--- src/rtl/htc_weight_readback.sv ---
// Streams HTC weight BRAM rows to the host over AXI-Stream, one row per beat.
// Optional trailing checksum beat is built in when HTC_READBACK_CHECKSUM_EN is defined.
module htc_weight_readback #(
  parameter int D_PADDED   = 192,
  parameter int R          = 2048,
  parameter int AXI_WIDTH  = 512,
  parameter int RD_LATENCY = 1
) (
  input  logic                  clk,
  input  logic                  rst,
  input  logic                  cmd_valid,
  output logic                  cmd_ready,
  input  logic                  cmd_full_dump,
  input  logic [$clog2(R)-1:0]  cmd_start,
  input  logic [$clog2(R):0]    cmd_count,
  output logic [$clog2(R)-1:0]  bram_raddr,
  output logic                  bram_re,
  input  logic [D_PADDED-1:0]   bram_rdata,
  output logic [AXI_WIDTH-1:0]  m_axis_tdata,
  output logic                  m_axis_tvalid,
  input  logic                  m_axis_tready,
  output logic                  m_axis_tlast,
  output logic [63:0]           m_axis_tuser,
  output logic                  busy,
  output logic [31:0]           beats_sent,
  output logic                  dump_done
);
  localparam int AW    = $clog2(R);
  localparam int DEPTH = RD_LATENCY + 2;
  localparam int PW    = $clog2(DEPTH);
  localparam int CW    = $clog2(DEPTH + 1);

`ifdef HTC_READBACK_CHECKSUM_EN
  typedef enum logic [1:0] {IDLE, ISSUE, DRAIN, CSUM} state_t;
`else
  typedef enum logic [1:0] {IDLE, ISSUE, DRAIN} state_t;
`endif

  typedef struct packed {
    logic [D_PADDED-1:0] data;
    logic [AW-1:0]       id;
    logic                last;
  } entry_t;

  state_t state, state_n;

  logic [AW-1:0]  addr;
  logic [AW:0]    remaining;
  logic           full_flag;
  logic [CW-1:0]  outstanding;

  logic [RD_LATENCY:1]         vld_pipe;
  logic [RD_LATENCY:1]         last_pipe;
  logic [RD_LATENCY:1][AW-1:0] id_pipe;

  entry_t         fifo [DEPTH];
  logic [PW-1:0]  wr_ptr, rd_ptr;
  logic [CW-1:0]  fifo_cnt;
  entry_t         head;

  logic cmd_fire, zero_cmd, issue, push, row_pop, beat_fire, tlast_fire;

  assign cmd_ready  = (state == IDLE);
  assign busy       = (state != IDLE);
  assign cmd_fire   = cmd_ready && cmd_valid;
  assign zero_cmd   = !cmd_full_dump && (cmd_count == '0);
  // Outstanding counts reads in flight plus FIFO occupancy, so capping it at
  // the FIFO depth guarantees every returning read has a slot.
  assign issue      = (state == ISSUE) && (outstanding < CW'(DEPTH));
  assign push       = vld_pipe[RD_LATENCY];
  assign head       = fifo[rd_ptr];
  assign row_pop    = (fifo_cnt != '0) && m_axis_tready;
  assign beat_fire  = m_axis_tvalid && m_axis_tready;
  assign tlast_fire = beat_fire && m_axis_tlast;
  assign bram_re    = issue;
  assign bram_raddr = addr;

  function automatic logic [PW-1:0] ptr_inc(input logic [PW-1:0] p);
    return (p == PW'(DEPTH - 1)) ? '0 : p + PW'(1);
  endfunction

  always_comb begin
    state_n = state;
    case (state)
      IDLE:    if (cmd_fire && !zero_cmd) state_n = ISSUE;
      ISSUE:   if (issue && remaining == (AW+1)'(1)) state_n = DRAIN;
`ifdef HTC_READBACK_CHECKSUM_EN
      DRAIN:   if (row_pop && head.last) state_n = CSUM;
      CSUM:    if (m_axis_tready) state_n = IDLE;
`else
      DRAIN:   if (row_pop && head.last) state_n = IDLE;
`endif
      default: state_n = IDLE;
    endcase
  end

  always_ff @(posedge clk) begin
    if (rst) begin
      state       <= IDLE;
      addr        <= '0;
      remaining   <= '0;
      full_flag   <= 1'b0;
      outstanding <= '0;
      vld_pipe    <= '0;
      last_pipe   <= '0;
      id_pipe     <= '0;
      wr_ptr      <= '0;
      rd_ptr      <= '0;
      fifo_cnt    <= '0;
      beats_sent  <= '0;
      dump_done   <= 1'b0;
    end else begin
      state     <= state_n;
      dump_done <= (cmd_fire && zero_cmd) || tlast_fire;

      if (cmd_fire) begin
        addr      <= cmd_full_dump ? '0 : cmd_start;
        remaining <= cmd_full_dump ? (AW+1)'(R) : cmd_count;
        full_flag <= cmd_full_dump;
      end else if (issue) begin
        addr      <= addr + AW'(1);
        remaining <= remaining - (AW+1)'(1);
      end

      outstanding <= outstanding + CW'(issue) - CW'(row_pop);

      // Row id and last-row tag travel alongside the BRAM read latency.
      vld_pipe  <= RD_LATENCY'({vld_pipe, issue});
      last_pipe <= RD_LATENCY'({last_pipe, remaining == (AW+1)'(1)});
      id_pipe   <= (RD_LATENCY*AW)'({id_pipe, addr});

      if (push)    wr_ptr <= ptr_inc(wr_ptr);
      if (row_pop) rd_ptr <= ptr_inc(rd_ptr);
      fifo_cnt <= fifo_cnt + CW'(push) - CW'(row_pop);

      if (beat_fire) beats_sent <= beats_sent + 32'd1;
    end
  end

  always_ff @(posedge clk) begin
    if (push) fifo[wr_ptr] <= '{data: bram_rdata, id: id_pipe[RD_LATENCY], last: last_pipe[RD_LATENCY]};
  end

`ifdef HTC_READBACK_CHECKSUM_EN
  logic [63:0] csum, row_fold;

  always_comb begin
    row_fold = '0;
    for (int w = 0; w < D_PADDED / 64; w++) row_fold ^= head.data[w*64 +: 64];
  end

  always_ff @(posedge clk) begin
    if (rst || cmd_fire) csum <= '0;
    else if (row_pop)    csum <= csum ^ row_fold;
  end
`else
  // Plain build: the final row beat carries tlast and tuser[17] stays 0.
`endif

  always_comb begin
    m_axis_tvalid = (fifo_cnt != '0);
    m_axis_tdata  = '0;
    m_axis_tuser  = '0;
    m_axis_tlast  = 1'b0;
    if (fifo_cnt != '0) begin
      m_axis_tdata[D_PADDED-1:0] = head.data;
      m_axis_tuser[15:0]         = 16'(head.id);
      m_axis_tuser[16]           = full_flag;
`ifdef HTC_READBACK_CHECKSUM_EN
      m_axis_tlast               = 1'b0;
`else
      m_axis_tlast               = head.last;
`endif
    end
`ifdef HTC_READBACK_CHECKSUM_EN
    if (state == CSUM) begin
      m_axis_tvalid      = 1'b1;
      m_axis_tdata[63:0] = csum;
      m_axis_tuser[17]   = 1'b1;
      m_axis_tuser[16]   = full_flag;
      m_axis_tlast       = 1'b1;
    end
`endif
  end

endmodule

--- config.mk ---
export PLATFORM = ihp-sg13g2
export DESIGN_NAME = htc_weight_readback
export DESIGN_NICKNAME = d
export VERILOG_FILES = /design/src/rtl/htc_weight_readback.sv
export SDC_FILE = /design/constraint.sdc
export NUM_CORES = 1
export LEC_CHECK = 0
export BUFFER_PORTS_ARGS = -buffer_cell sg13g2_buf_4
export CAP_MARGIN = 0
export CELL_PAD_IN_SITES_DETAIL_PLACEMENT = 0
export CELL_PAD_IN_SITES_GLOBAL_PLACEMENT = 1
export CORE_MARGIN = 20
export CORE_UTILIZATION = 44
export CTS_CLUSTER_SIZE = 7
export DETAILED_ROUTE_END_ITERATION = 12
export GPL_ROUTABILITY_DRIVEN = 0
export GPL_TIMING_DRIVEN = 0
export PLACE_DENSITY_LB_ADDON = 0.1
export SLEW_MARGIN = 5
export SYNTH_ARGS = -nofsm -noshare
export SYNTH_HDL_FRONTEND = slang
export SYNTH_SLANG_ARGS = --single-unit
--- constraint.sdc ---
create_clock -name clk -period 1.6 [get_ports clk]
set_clock_uncertainty 0.1 [all_clocks]
set_input_delay 0.32 -clock clk [delete_from_list [all_inputs] [get_ports clk]]
set_output_delay 0.32 -clock clk [all_outputs]
set_load 0.1 [all_outputs]
==> reports/metrics.cfg, run 1 <==
[yosys]
syn_area_sq_mm=0.0619
synthCells=3271
synth-seq-cells=694
yosysUniqueCellTypes=35
ys_seq_area_share_pct=54.9
synth_top_area_share_pct=54.9
avgSynthCellArea_sq_um=18.9
yosysTopAreaCell=dfrbpq_1
yosys_warnings=1
synth_area_leaders=dfrbpq_1 (55%), mux2_1 (18%), a21oi_1 (6.5%), buf_1 (5.8%), nand2b_1 (3.1%)

[global_routing]
grt_max_degree=17
grt_first_pass_wirelength_mm=232
grt_pass1_vias=28900
antenna_found_initial=0
grt_overflow_total=0
grt_usage_pct=11.8

[die]
fp.dieW_microns=415
nWellTaps=0
io_pins=845
die_y_microns=415
start_util_pct=44.6
fp.dieArea_sq_mm=0.172
num_rows=98
coreArea_sq_mm=0.139

[power]
p_comb_share_pct=26.0
power_switching_w=0.0166
switching_share_pct=25.7
seqPwrFrac_pct=47.0
pwr-share-clk_pct=27.0
leakagePower_nw=3660
p_int_w=0.0482
ir_drop_mv=15.7
powerDensity_mw_per_mm2=676

[placed_design]
dpl.hpwl_mm=124
dpl_worst_slack_ps=-1050
io_buffers=470

[critical_path]
cp.buffers_inverters=8
cp_top_family=buffers and inverters
rrSetupSlack_ps=80
crit_fanout=8
critPathMaxStageDelay_ps=190
path_class=register to output port
crit_arrival_ps=1570
r2r.worst_path.cells=9
required_ps=1180
setup.worst_path.end=m_axis_tdata[0]
crit_chain=buf_8, buf_16, buf_1, buf_8, buf_8, buf_8, buf_8, nand2b_1, a21oi_2, a21oi_2, nor2_2, buf_8
rr_startpoint=push$_SDFF_PP0_
crit_top_cell=buf_8
slowest_stage=dfrbpq_2
endpoint_kind=output port
crit_cells=12
start_kind=register
r2r_end=fifo[0][174]$_DFFE_PP_

[drt]
route.metal3.wl_mm=72.5
dr.pass1.iters=5
wl_mm=162
first_iter_violations=1080
vias_per_cell=4.99
ant_nets=0
drcViolationCount=0
post_drt_wl_per_cell_microns=30.5
routed.top_layer=Metal4
wl_metal2_mm=87.3
routed-wl-metal4_mm=2.13
num_vias=26500

[timing]
min_period_ps=1990
drv_slew=0
drv_fanout=1
setup_viol_count_final=204
fmax_mhz=503
slew_headroom_pct=88.2
fin_ws_ps=-387
tightest_slew_ps=295
fin_crit_sh_pct=124
rsz0062_at_grt=yes
hold_viol_final=0

[finish]
n_antenna_cell=0
mostFrequentLayoutCell=tiehi
drive_gt1_share_pct=30.7
layout.nets=5504
fin_util_pct=69.2
area_growth_pct=55.1
layout.cells.most_common_list=tiehi (694), dfrbpq_1 (679), mux2_1 (614)

[flow_run]
drv_cap=0

[clock_tree]
cts-root-buf=buf_16
cts.clk_slew.worst_paths_ps=20
cts_buffer_depth=3
cts_buffers=117
tritoncts=built
clock_sinks=694
clk_latency_ps=360
htree_levels=4

[min_path]
hold_path_class=input pin to register
hold_depth=3

[outcome]
violations=fanout limit, setup timing
status=complete, but fails checks

==> Yosys cell counts <==
master    instances
nor4_1           10
or3_1             5
nor2b_1          15
nor3_2            3
nor4_2            2
nand4_1          19
o21ai_1          17
nand2_1         230
a221oi_1          4
buf_8            13
a22oi_1           3
tielo             1
and2_1           13
or4_1             3
nor2_2            1
a21oi_1         442
nand2b_1        210
mux2_1          614
xor2_1           25
buf_4            21
nor3_1           17
a21o_1            5
nor2_1          260
buf_2            84
xnor2_1          13
inv_1            12
and4_1            4
and3_1            5
nand3_1          18
nand3b_1          6
or2_1             6
tiehi             1
dfrbpq_1        694
a21oi_2           1
buf_1           494
==> area by class of cell <==
cell class                 instances  area [sq um]
sequential                       694         34000
clock buffer                     140          5970
tie                             1066          7740
timing repair buffer             843         15800
multi-input combinational       1951         25800
clock inverter                     1          5.44
buffer                           599          6550
inverter                          12          83.5
fill                            6143         42700
==> routing by layer <==
metal | track usage, % | vias to the layer above
Metal2 | 28.5 | 12000
Metal1 | - | 14200
Metal4 | 0.160 | 0
Metal5 | 0 | -
Metal3 | 19.5 | 257
==> through the flow <==
stage | setup TNS [ps] | instance area, sq um | cells | total power (W) | hold slack, ps
floorplan | -3150 | 70300 | 4335 | 0.0403 | 177
global placement | -85370 | 77100 | 4805 | 0.0433 | 189
detailed placement | -246950 | 78500 | 4997 | 0.0437 | 201
CTS | -69870 | 94600 | 5280 | 0.0643 | 0.170
global route | -88890 | 96000 | 5306 | 0.0669 | 0.0543
finish | -56380 | 96000 | 5306 | 0.0648 | 62.4
==> how the worst min path moves through the flow <==
| stage | start | endpoint |
|---|---|---|
| detailed placement | full_flag$_SDFFE_PP0P_ | full_flag$_SDFFE_PP0P_ |
| global route | bram_rdata[97] | fifo[0][109]$_DFFE_PP_ |
| global placement | full_flag$_SDFFE_PP0P_ | full_flag$_SDFFE_PP0P_ |
| finish | cmd_count[2] | remaining[2]$_SDFFE_PP0P_ |
| floorplan | full_flag$_SDFFE_PP0P_ | full_flag$_SDFFE_PP0P_ |
| CTS | bram_rdata[49] | fifo[2][61]$_DFFE_PP_ |
==> cell families (layout without fill, tap and decap cells) <==
family,count (synthesis),in the layout,share of synthesized area (%)
compound gates,472,472,7.00
xor+xnor,38,38,0.891
buf+inv,624,1595,8.12
flops,694,694,54.9
mux,614,614,18.0
other cells,2,1066,0.0235
simple gates,827,827,11.0
==> worst min-delay path, delay by kind of cell <==
family                 cells  cell delay, ps
buffers and inverters      1              60
AO/OA/AOI/OAI              1              50
AND/OR/NAND/NOR            1              40
==> what timing repair did <==
item                                    4_1_cts  5_1_grt
endpoints found under the setup margin      446      517
setup buffers                                43       34
hold buffers                                102        3
pin swaps                                   257      234
gates resized for setup                    1148      187
endpoints found under the hold margin       233        3
==> sequential cells by signal (all words and copies together) (netlist names), named ones only <==
signal	flops
fifo	612
beats_sent	32
remaining	12
bram_raddr	11
id_pipe	11
fifo_cnt	2
outstanding	2
rd_ptr	2
state	2
wr_ptr	2
dump_done	1
full_flag	1
last_pipe	1
push	1
==> power by group through the flow <==
stage          clock network (W)  logic (W)  registers, W
2_1_floorplan                  0     0.0102        0.0301
3_3_place_gp                   0     0.0129        0.0304
3_5_place_dp                   0     0.0132        0.0305
4_1_cts                   0.0176     0.0163        0.0304
5_1_grt                   0.0182     0.0179        0.0308
6_report                  0.0175     0.0169        0.0305
(Power assumes the default switching activity.)
==> run 2: changes to the inputs <==
Settings changed: GPL_TIMING_DRIVEN 0 to not set.
==> run 2 against run 1 <==
Compared with the run above: the flow still finishes with violations (fanout limit, setup timing); worst setup slack improved by 200 ps; critical path depth fell by 3; highest routed layer unchanged; final area fell by 4.5%; via count fell by 7.5%; first-iteration DRC count fell by 27%; register-to-register slack improved by 60 ps; critical endpoint is now m_axis_tdata[188]; sequential cell count did not move; clock power barely moved.
==> reports/metrics.cfg, run 2 (synthesis results as in run 1) <==
[timing]
tightest_slew_ps=286  ; was 295 ps
hold_viol_final=0  ; unchanged
fin_ws_ps=-183  ; was -387 ps
slew_headroom_pct=88.6  ; was 88.2%
min_period_ps=1780  ; was 1990 ps
setup_viol_count_final=201  ; was 204
rsz0062_at_grt=yes  ; unchanged
drv_fanout=1  ; unchanged
drv_slew=0  ; unchanged
fin_crit_sh_pct=111  ; was 124%
fin_hold_ws_ps=64.0  ; was 62.4 ps
fmax_mhz=561  ; was 503 MHz

[outcome]
violations=fanout limit, setup timing  ; unchanged
status=complete, but fails checks  ; unchanged

[critical_path]
setup.worst_path.end=m_axis_tdata[188]  ; was m_axis_tdata[0]
slowest_stage=dfrbpq_2  ; unchanged
r2r_end=beats_sent[25]$_SDFFE_PP0P_  ; was fifo[0][174]$_DFFE_PP_
r2r.worst_path.cells=7  ; was 9
crit_fanout=8  ; unchanged
endpoint_kind=output port  ; unchanged
rrSetupSlack_ps=140  ; was 80 ps
crit_chain=buf_16, buf_16, buf_16, buf_16, nand2b_1, a21oi_2, a21oi_2, nor2_2, buf_8  ; was buf_8, buf_16, buf_1, buf_8, buf_8, buf_8, buf_8, nand2b_1, a21oi_2, a21oi_2, nor2_2, buf_8
required_ps=1180  ; about the same
path_class=register to output port  ; unchanged
crit_arrival_ps=1360  ; was 1570 ps
critPathMaxStageDelay_ps=220  ; was 190 ps
crit_top_cell=buf_16  ; was buf_8
rr_startpoint=beats_sent[3]$_SDFFE_PP0P_  ; was push$_SDFF_PP0_
start_kind=register  ; unchanged

[clock_tree]
htree_levels=4  ; unchanged
cts_buffers=117  ; unchanged
cts-root-buf=buf_16  ; unchanged
clk_latency_ps=350  ; was 360 ps
cts.clk_slew.worst_paths_ps=20  ; about the same
tritoncts=built  ; unchanged
cts_buffer_depth=3  ; unchanged
clock_sinks=694  ; unchanged

[drt]
wl_mm=141  ; was 162 mm
ant_nets=0  ; unchanged
wl_metal2_mm=75.9  ; was 87.3 mm
num_vias=24500  ; was 26,500
vias_per_cell=5.00  ; was 4.99
first_iter_violations=786  ; was 1,080
drcViolationCount=0  ; unchanged
dr.pass1.iters=5  ; unchanged
routed-wl-metal4_mm=1.21  ; was 2.13 mm
route.metal3.wl_mm=63.8  ; was 72.5 mm
post_drt_wl_per_cell_microns=28.7  ; was 30.5 microns
routed.top_layer=Metal4  ; unchanged

[die]
io_pins=845  ; unchanged
num_rows=98  ; unchanged
fp.dieW_microns=415  ; unchanged
coreArea_sq_mm=0.139  ; unchanged
fp.dieArea_sq_mm=0.172  ; unchanged
die_y_microns=415  ; unchanged
nWellTaps=0  ; unchanged
start_util_pct=44.6  ; unchanged

[global_routing]
grt_max_degree=17  ; unchanged
grt_usage_pct=10.2  ; was 11.8%
grt_pass1_vias=27100  ; was 28,900
grt_first_pass_wirelength_mm=204  ; was 232 mm
antenna_found_initial=0  ; unchanged
grt_overflow_total=0  ; unchanged

[finish]
n_antenna_cell=0  ; unchanged
largest_reg_flops=612  ; unchanged
mostFrequentLayoutCell=tiehi  ; unchanged
reg.largest.list=fifo (612), beats_sent (32), remaining (12)  ; unchanged
area_growth_pct=48.1  ; was 55.1%
layout.nets=5098  ; was 5,504
drive_gt1_share_pct=31.0  ; was 30.7%
layout.cells.most_common_list=tiehi (694), dfrbpq_1 (679), mux2_1 (614)  ; unchanged
regMostFlops=fifo  ; unchanged
fin_util_pct=66.1  ; was 69.2%

[placed_design]
dpl_worst_slack_ps=-61.3  ; was -1050 ps
dpl.hpwl_mm=110  ; was 124 mm
io_buffers=472  ; was 470

[flow_run]
drv_cap=0  ; unchanged

[power]
leakagePower_nw=3880  ; was 3660 nW
ir_drop_mv=18.9  ; was 15.7 mV
powerDensity_mw_per_mm2=701  ; was 676 mW/mm^2

[min_path]
hold_path_class=input pin to register  ; unchanged

## run 2: cell types whose count changed in the layout (fill, tap and decap cells not counted), moves of 6 or more
cell | previous run | this run
buf_8 | 323 | 313
buf_1 | 515 | 156
nand2_1 | 168 | 201
buf_2 | 112 | 81
dlygate4sd3_1 | 105 | 141
buf_4 | 315 | 308
a21oi_2 | 375 | 381
buf_16 | 212 | 177
nand2_2 | 62 | 29
a21oi_1 | 68 | 62
## run 2: worst min path at each step
| stage | startpoint | end | slack [ps] | depth (start not counted) |
|---|---|---|---|---|
| final | cmd_start[7] | bram_raddr[7]$_SDFFE_PP0P_ | 60 | 3 |
| after global routing | bram_rdata[103] | fifo[1][115]$_DFFE_PP_ | 2 | 2 |
| after CTS | bram_rdata[4] | fifo[2][16]$_DFFE_PP_ | 0.4 | 2 |
| after detailed placement | full_flag$_SDFFE_PP0P_ | full_flag$_SDFFE_PP0P_ | 200 | 2 |
| after global placement | full_flag$_SDFFE_PP0P_ | full_flag$_SDFFE_PP0P_ | 190 | 2 |
| after floorplan | full_flag$_SDFFE_PP0P_ | full_flag$_SDFFE_PP0P_ | 180 | 2 |
## run 2: timing repair
action | in CTS | in global routing
hold endpoints to repair | 223 | 90
setup endpoints to repair | 207 | 220
pin swaps | 136 | 262
setup buffers | 17 | 26
resized for setup | 732 | 230
hold buffers | 98 | 43
## run 2: through the flow
stage / std cells / instance area, sq um / setup TNS (ps) / total power (W)
floorplan: 4335 / 70300 / -3150 / 0.0403
global placement: 4582 / 76200 / 0 / 0.0437
detailed placement: 4583 / 76200 / -153 / 0.0438
CTS: 4838 / 89000 / -36570 / 0.0637
global route: 4900 / 91700 / -48880 / 0.0664
finish: 4900 / 91700 / -22950 / 0.0642
## run 2: report_power, final
part / total, W / switching, W / internal [W]
logic: 0.0163 / 0.00919 / 0.00714
registers: 0.0305 / 0.00157 / 0.0289
clock network: 0.0174 / 0.00557 / 0.0118
total: 0.0642 / 0.0163 / 0.0479
## run 2: critical path: cells and delay by family (launching register included)
kind / cells / cell delay, ps
AO/OA/AOI/OAI: 2 / 120
buffers and inverters: 5 / 460
flip-flops: 1 / 220
AND/OR/NAND/NOR: 2 / 190
## run 2: routing by layer
layer	vias up	track usage (%)
Metal5	-	0
Metal4	0	0.0729
Metal3	175	17.4
Metal2	10900	23.9
Metal1	13400	-
## run 2: final cells by class
class / instances / area (sq um)
clock inverters: 1 / 5.44
inverters: 12 / 70.8
fillers: 6275 / 47000
multi-input cells: 1951 / 25800
flip-flops and latches: 694 / 34000
clock buffers: 140 / 5970
repair buffers: 1036 / 18100
tie cells: 1066 / 7740
==> run 3: changes to the inputs <==
Settings changed: CORE_UTILIZATION 44 to 48, CTS_BUF_LIST set to sg13g2_buf_16.
Clock period 1.6 ns to 2.1 ns, I/O delays scaled along.
==> run 3 against run 2 <==
Compared with the run above: the flow finishes with violations (fanout limit); largest power group unchanged; sequential power down 24%; combinational power shrank 39%; power decreased by 28%; critical endpoint is now m_axis_tdata[66]; critical path depth shrank 3; via count is 3.4% lower; sequential share of layout area rose by 4.6 points.
==> reports/metrics.cfg, run 3 (synthesis results as in run 1) <==
[outcome]
status=complete, but fails checks  ; unchanged
violations=fanout limit  ; was fanout limit, setup timing

[drt]
num_vias=23700  ; was 24,500
vias_per_cell=5.05  ; was 5.00
ant_nets=0  ; unchanged
post_drt_wl_per_cell_microns=28.2  ; was 28.7 microns
dr.pass1.iters=5  ; unchanged
wl_mm=132  ; was 141 mm
drcViolationCount=0  ; unchanged
first_iter_violations=911  ; was 786

[finish]
area_growth_pct=31.7  ; was 48.1%
reg.largest.list=fifo (612), beats_sent (32), remaining (12)  ; unchanged
fin_util_pct=64.0  ; was 66.1%
layout.nets=4894  ; was 5,098
largest_reg_flops=612  ; unchanged
layout.cells.most_common_list=tiehi (694), dfrbpq_1 (693), mux2_1 (613)  ; was tiehi (694), dfrbpq_1 (679), mux2_1 (614)
fin_cells=4686  ; was 4,900
postLayoutCellArea_sq_mm=0.0815  ; was 0.0917 sq mm
n_antenna_cell=0  ; unchanged
multi_input_area_sq_mm=0.0231  ; was 0.0258 sq mm
regMostFlops=fifo  ; unchanged
fillers=6195  ; was 6,275
mostFrequentLayoutCell=tiehi  ; unchanged
seqCellArea_sq_mm=0.0340  ; about the same
drive_gt1_share_pct=16.5  ; was 31.0%

[clock_tree]
htree_levels=4  ; unchanged
cts.clk_slew.worst_paths_ps=20  ; about the same
clk_latency_ps=350  ; about the same
cts_hold_buffers=0  ; was 98
clock_sinks=694  ; unchanged
cts_buffers=117  ; unchanged
cts_buffer_depth=3  ; unchanged
cts-root-buf=buf_16  ; unchanged
tritoncts=built  ; unchanged

[timing]
hold_viol_final=0  ; unchanged
rsz0062_at_grt=yes  ; unchanged
setup_viol_count_final=0  ; was 201
drv_fanout=1  ; unchanged
setup_tns_ps=0  ; was -22,950 ps
fin_crit_sh_pct=94.3
tightest_slew_ps=399  ; was 286 ps
min_period_ps=1980
slew_headroom_pct=84.1  ; was 88.6%
drv_slew=0  ; unchanged
fmax_mhz=505

[critical_path]
required_ps=1580  ; was 1180 ps
endpoint_kind=output port  ; unchanged
start_kind=register  ; unchanged
path_class=register to output port  ; unchanged
rrSetupSlack_ps=480  ; was 140 ps
crit_fanout=8  ; unchanged
crit_arrival_ps=1460  ; was 1360 ps

[flow_run]
drv_cap=0  ; unchanged

[die]
die_y_microns=399  ; was 415 microns
nWellTaps=0  ; unchanged
num_rows=94  ; was 98
start_util_pct=48.6  ; was 44.6%
fp.dieArea_sq_mm=0.159  ; was 0.172 sq mm
io_pins=845  ; unchanged
fp.dieW_microns=399  ; was 415 microns
coreArea_sq_mm=0.127  ; was 0.139 sq mm

[power]
leakagePower_nw=3500  ; was 3880 nW
powerDensity_mw_per_mm2=568  ; was 701 mW/mm^2
ir_drop_mv=10.3  ; was 18.9 mV

[global_routing]
antenna_found_initial=0  ; unchanged
grt_first_pass_wirelength_mm=194  ; was 204 mm
grt_max_degree=17  ; unchanged
grt_overflow_total=0  ; unchanged
grt_usage_pct=10.5  ; was 10.2%
grt_pass1_vias=26200  ; was 27,100

[placed_design]
io_buffers=472  ; unchanged
placed_area_sq_mm=0.0746  ; was 0.0762 sq mm
place_inst=4555  ; was 4,583
dpl.hpwl_mm=108  ; was 110 mm

[min_path]
hold_path_class=input pin to register  ; unchanged

## run 3: changes by cell type in the layout (fill, tap and decap cells not counted), sizes merged
cell | previous run | this run
buf | 1035 | 962
dlygate4sd3 | 141 | 0
## run 3: path summary, 6_finish.rpt
check	depth (start not counted)	to	from
worst min-delay path	2	bram_raddr[10]$_SDFFE_PP0P_	rst
worst max register to register	5	beats_sent[30]$_SDFFE_PP0P_	beats_sent[6]$_SDFFE_PP0P_
worst min register to register	2	full_flag$_SDFFE_PP0P_	full_flag$_SDFFE_PP0P_
worst max-delay path	6	m_axis_tdata[66]	register
## run 3: what timing repair did
action | 4_1_cts | 5_1_grt
endpoints found under the setup margin | 96 | 118
gates resized for setup | 18 | 153
hold endpoints to repair | 0 | 0
setup buffers | 0 | 0
## run 3: cell type report
cell class | count | area share [%]
flip-flops and latches | 694 | 41.7
multi-input cells | 1951 | 28.3
repair buffers | 832 | 13.1
tie cells | 1066 | 9.49
clock buffers | 130 | 7.24
inverters | 12 | 0.0802
clock inverters | 1 | 0.00668
## run 3: per-stage QoR
step | hold slack, ps | setup WS, ps | total power (W)
global route | 28.2 | -18.5 | 0.0479
global placement | 189 | 369 | 0.0328
detailed placement | 194 | 319 | 0.0329
CTS | 77.4 | 0.892 | 0.0461
finish | 147 | 120 | 0.0463
floorplan | 177 | 241 | 0.0304
## run 3: critical path, stage by stage, from the launching register on
cell and delay, ps:
dfrbpq_1 220, buf_8 110, buf_2 140, buf_1 170, a21oi_1 180, nor2_1 100
buf_4 190
## run 3: routing by layer
layer / part of all wire (%) / wire (microns) / GRT usage (%) / vias up
Metal5: 0 / 0 / 0 / -
Metal4: 0.98 / 1300 / 0.0395 / 0
Metal3: 46 / 61500 / 18.1 / 156
Metal2: 53 / 69400 / 24.4 / 10500
Metal1: - / - / - / 13000
## run 3: where the power goes
| part | total, W | internal [W] | switching (W) |
|---|---|---|---|
| Combinational | 0.00997 | 0.00380 | 0.00617 |
| Sequential | 0.0232 | 0.0220 | 0.00112 |
| Clock | 0.0132 | 0.00896 | 0.00419 |
| Total | 0.0463 | 0.0348 | 0.0115 |
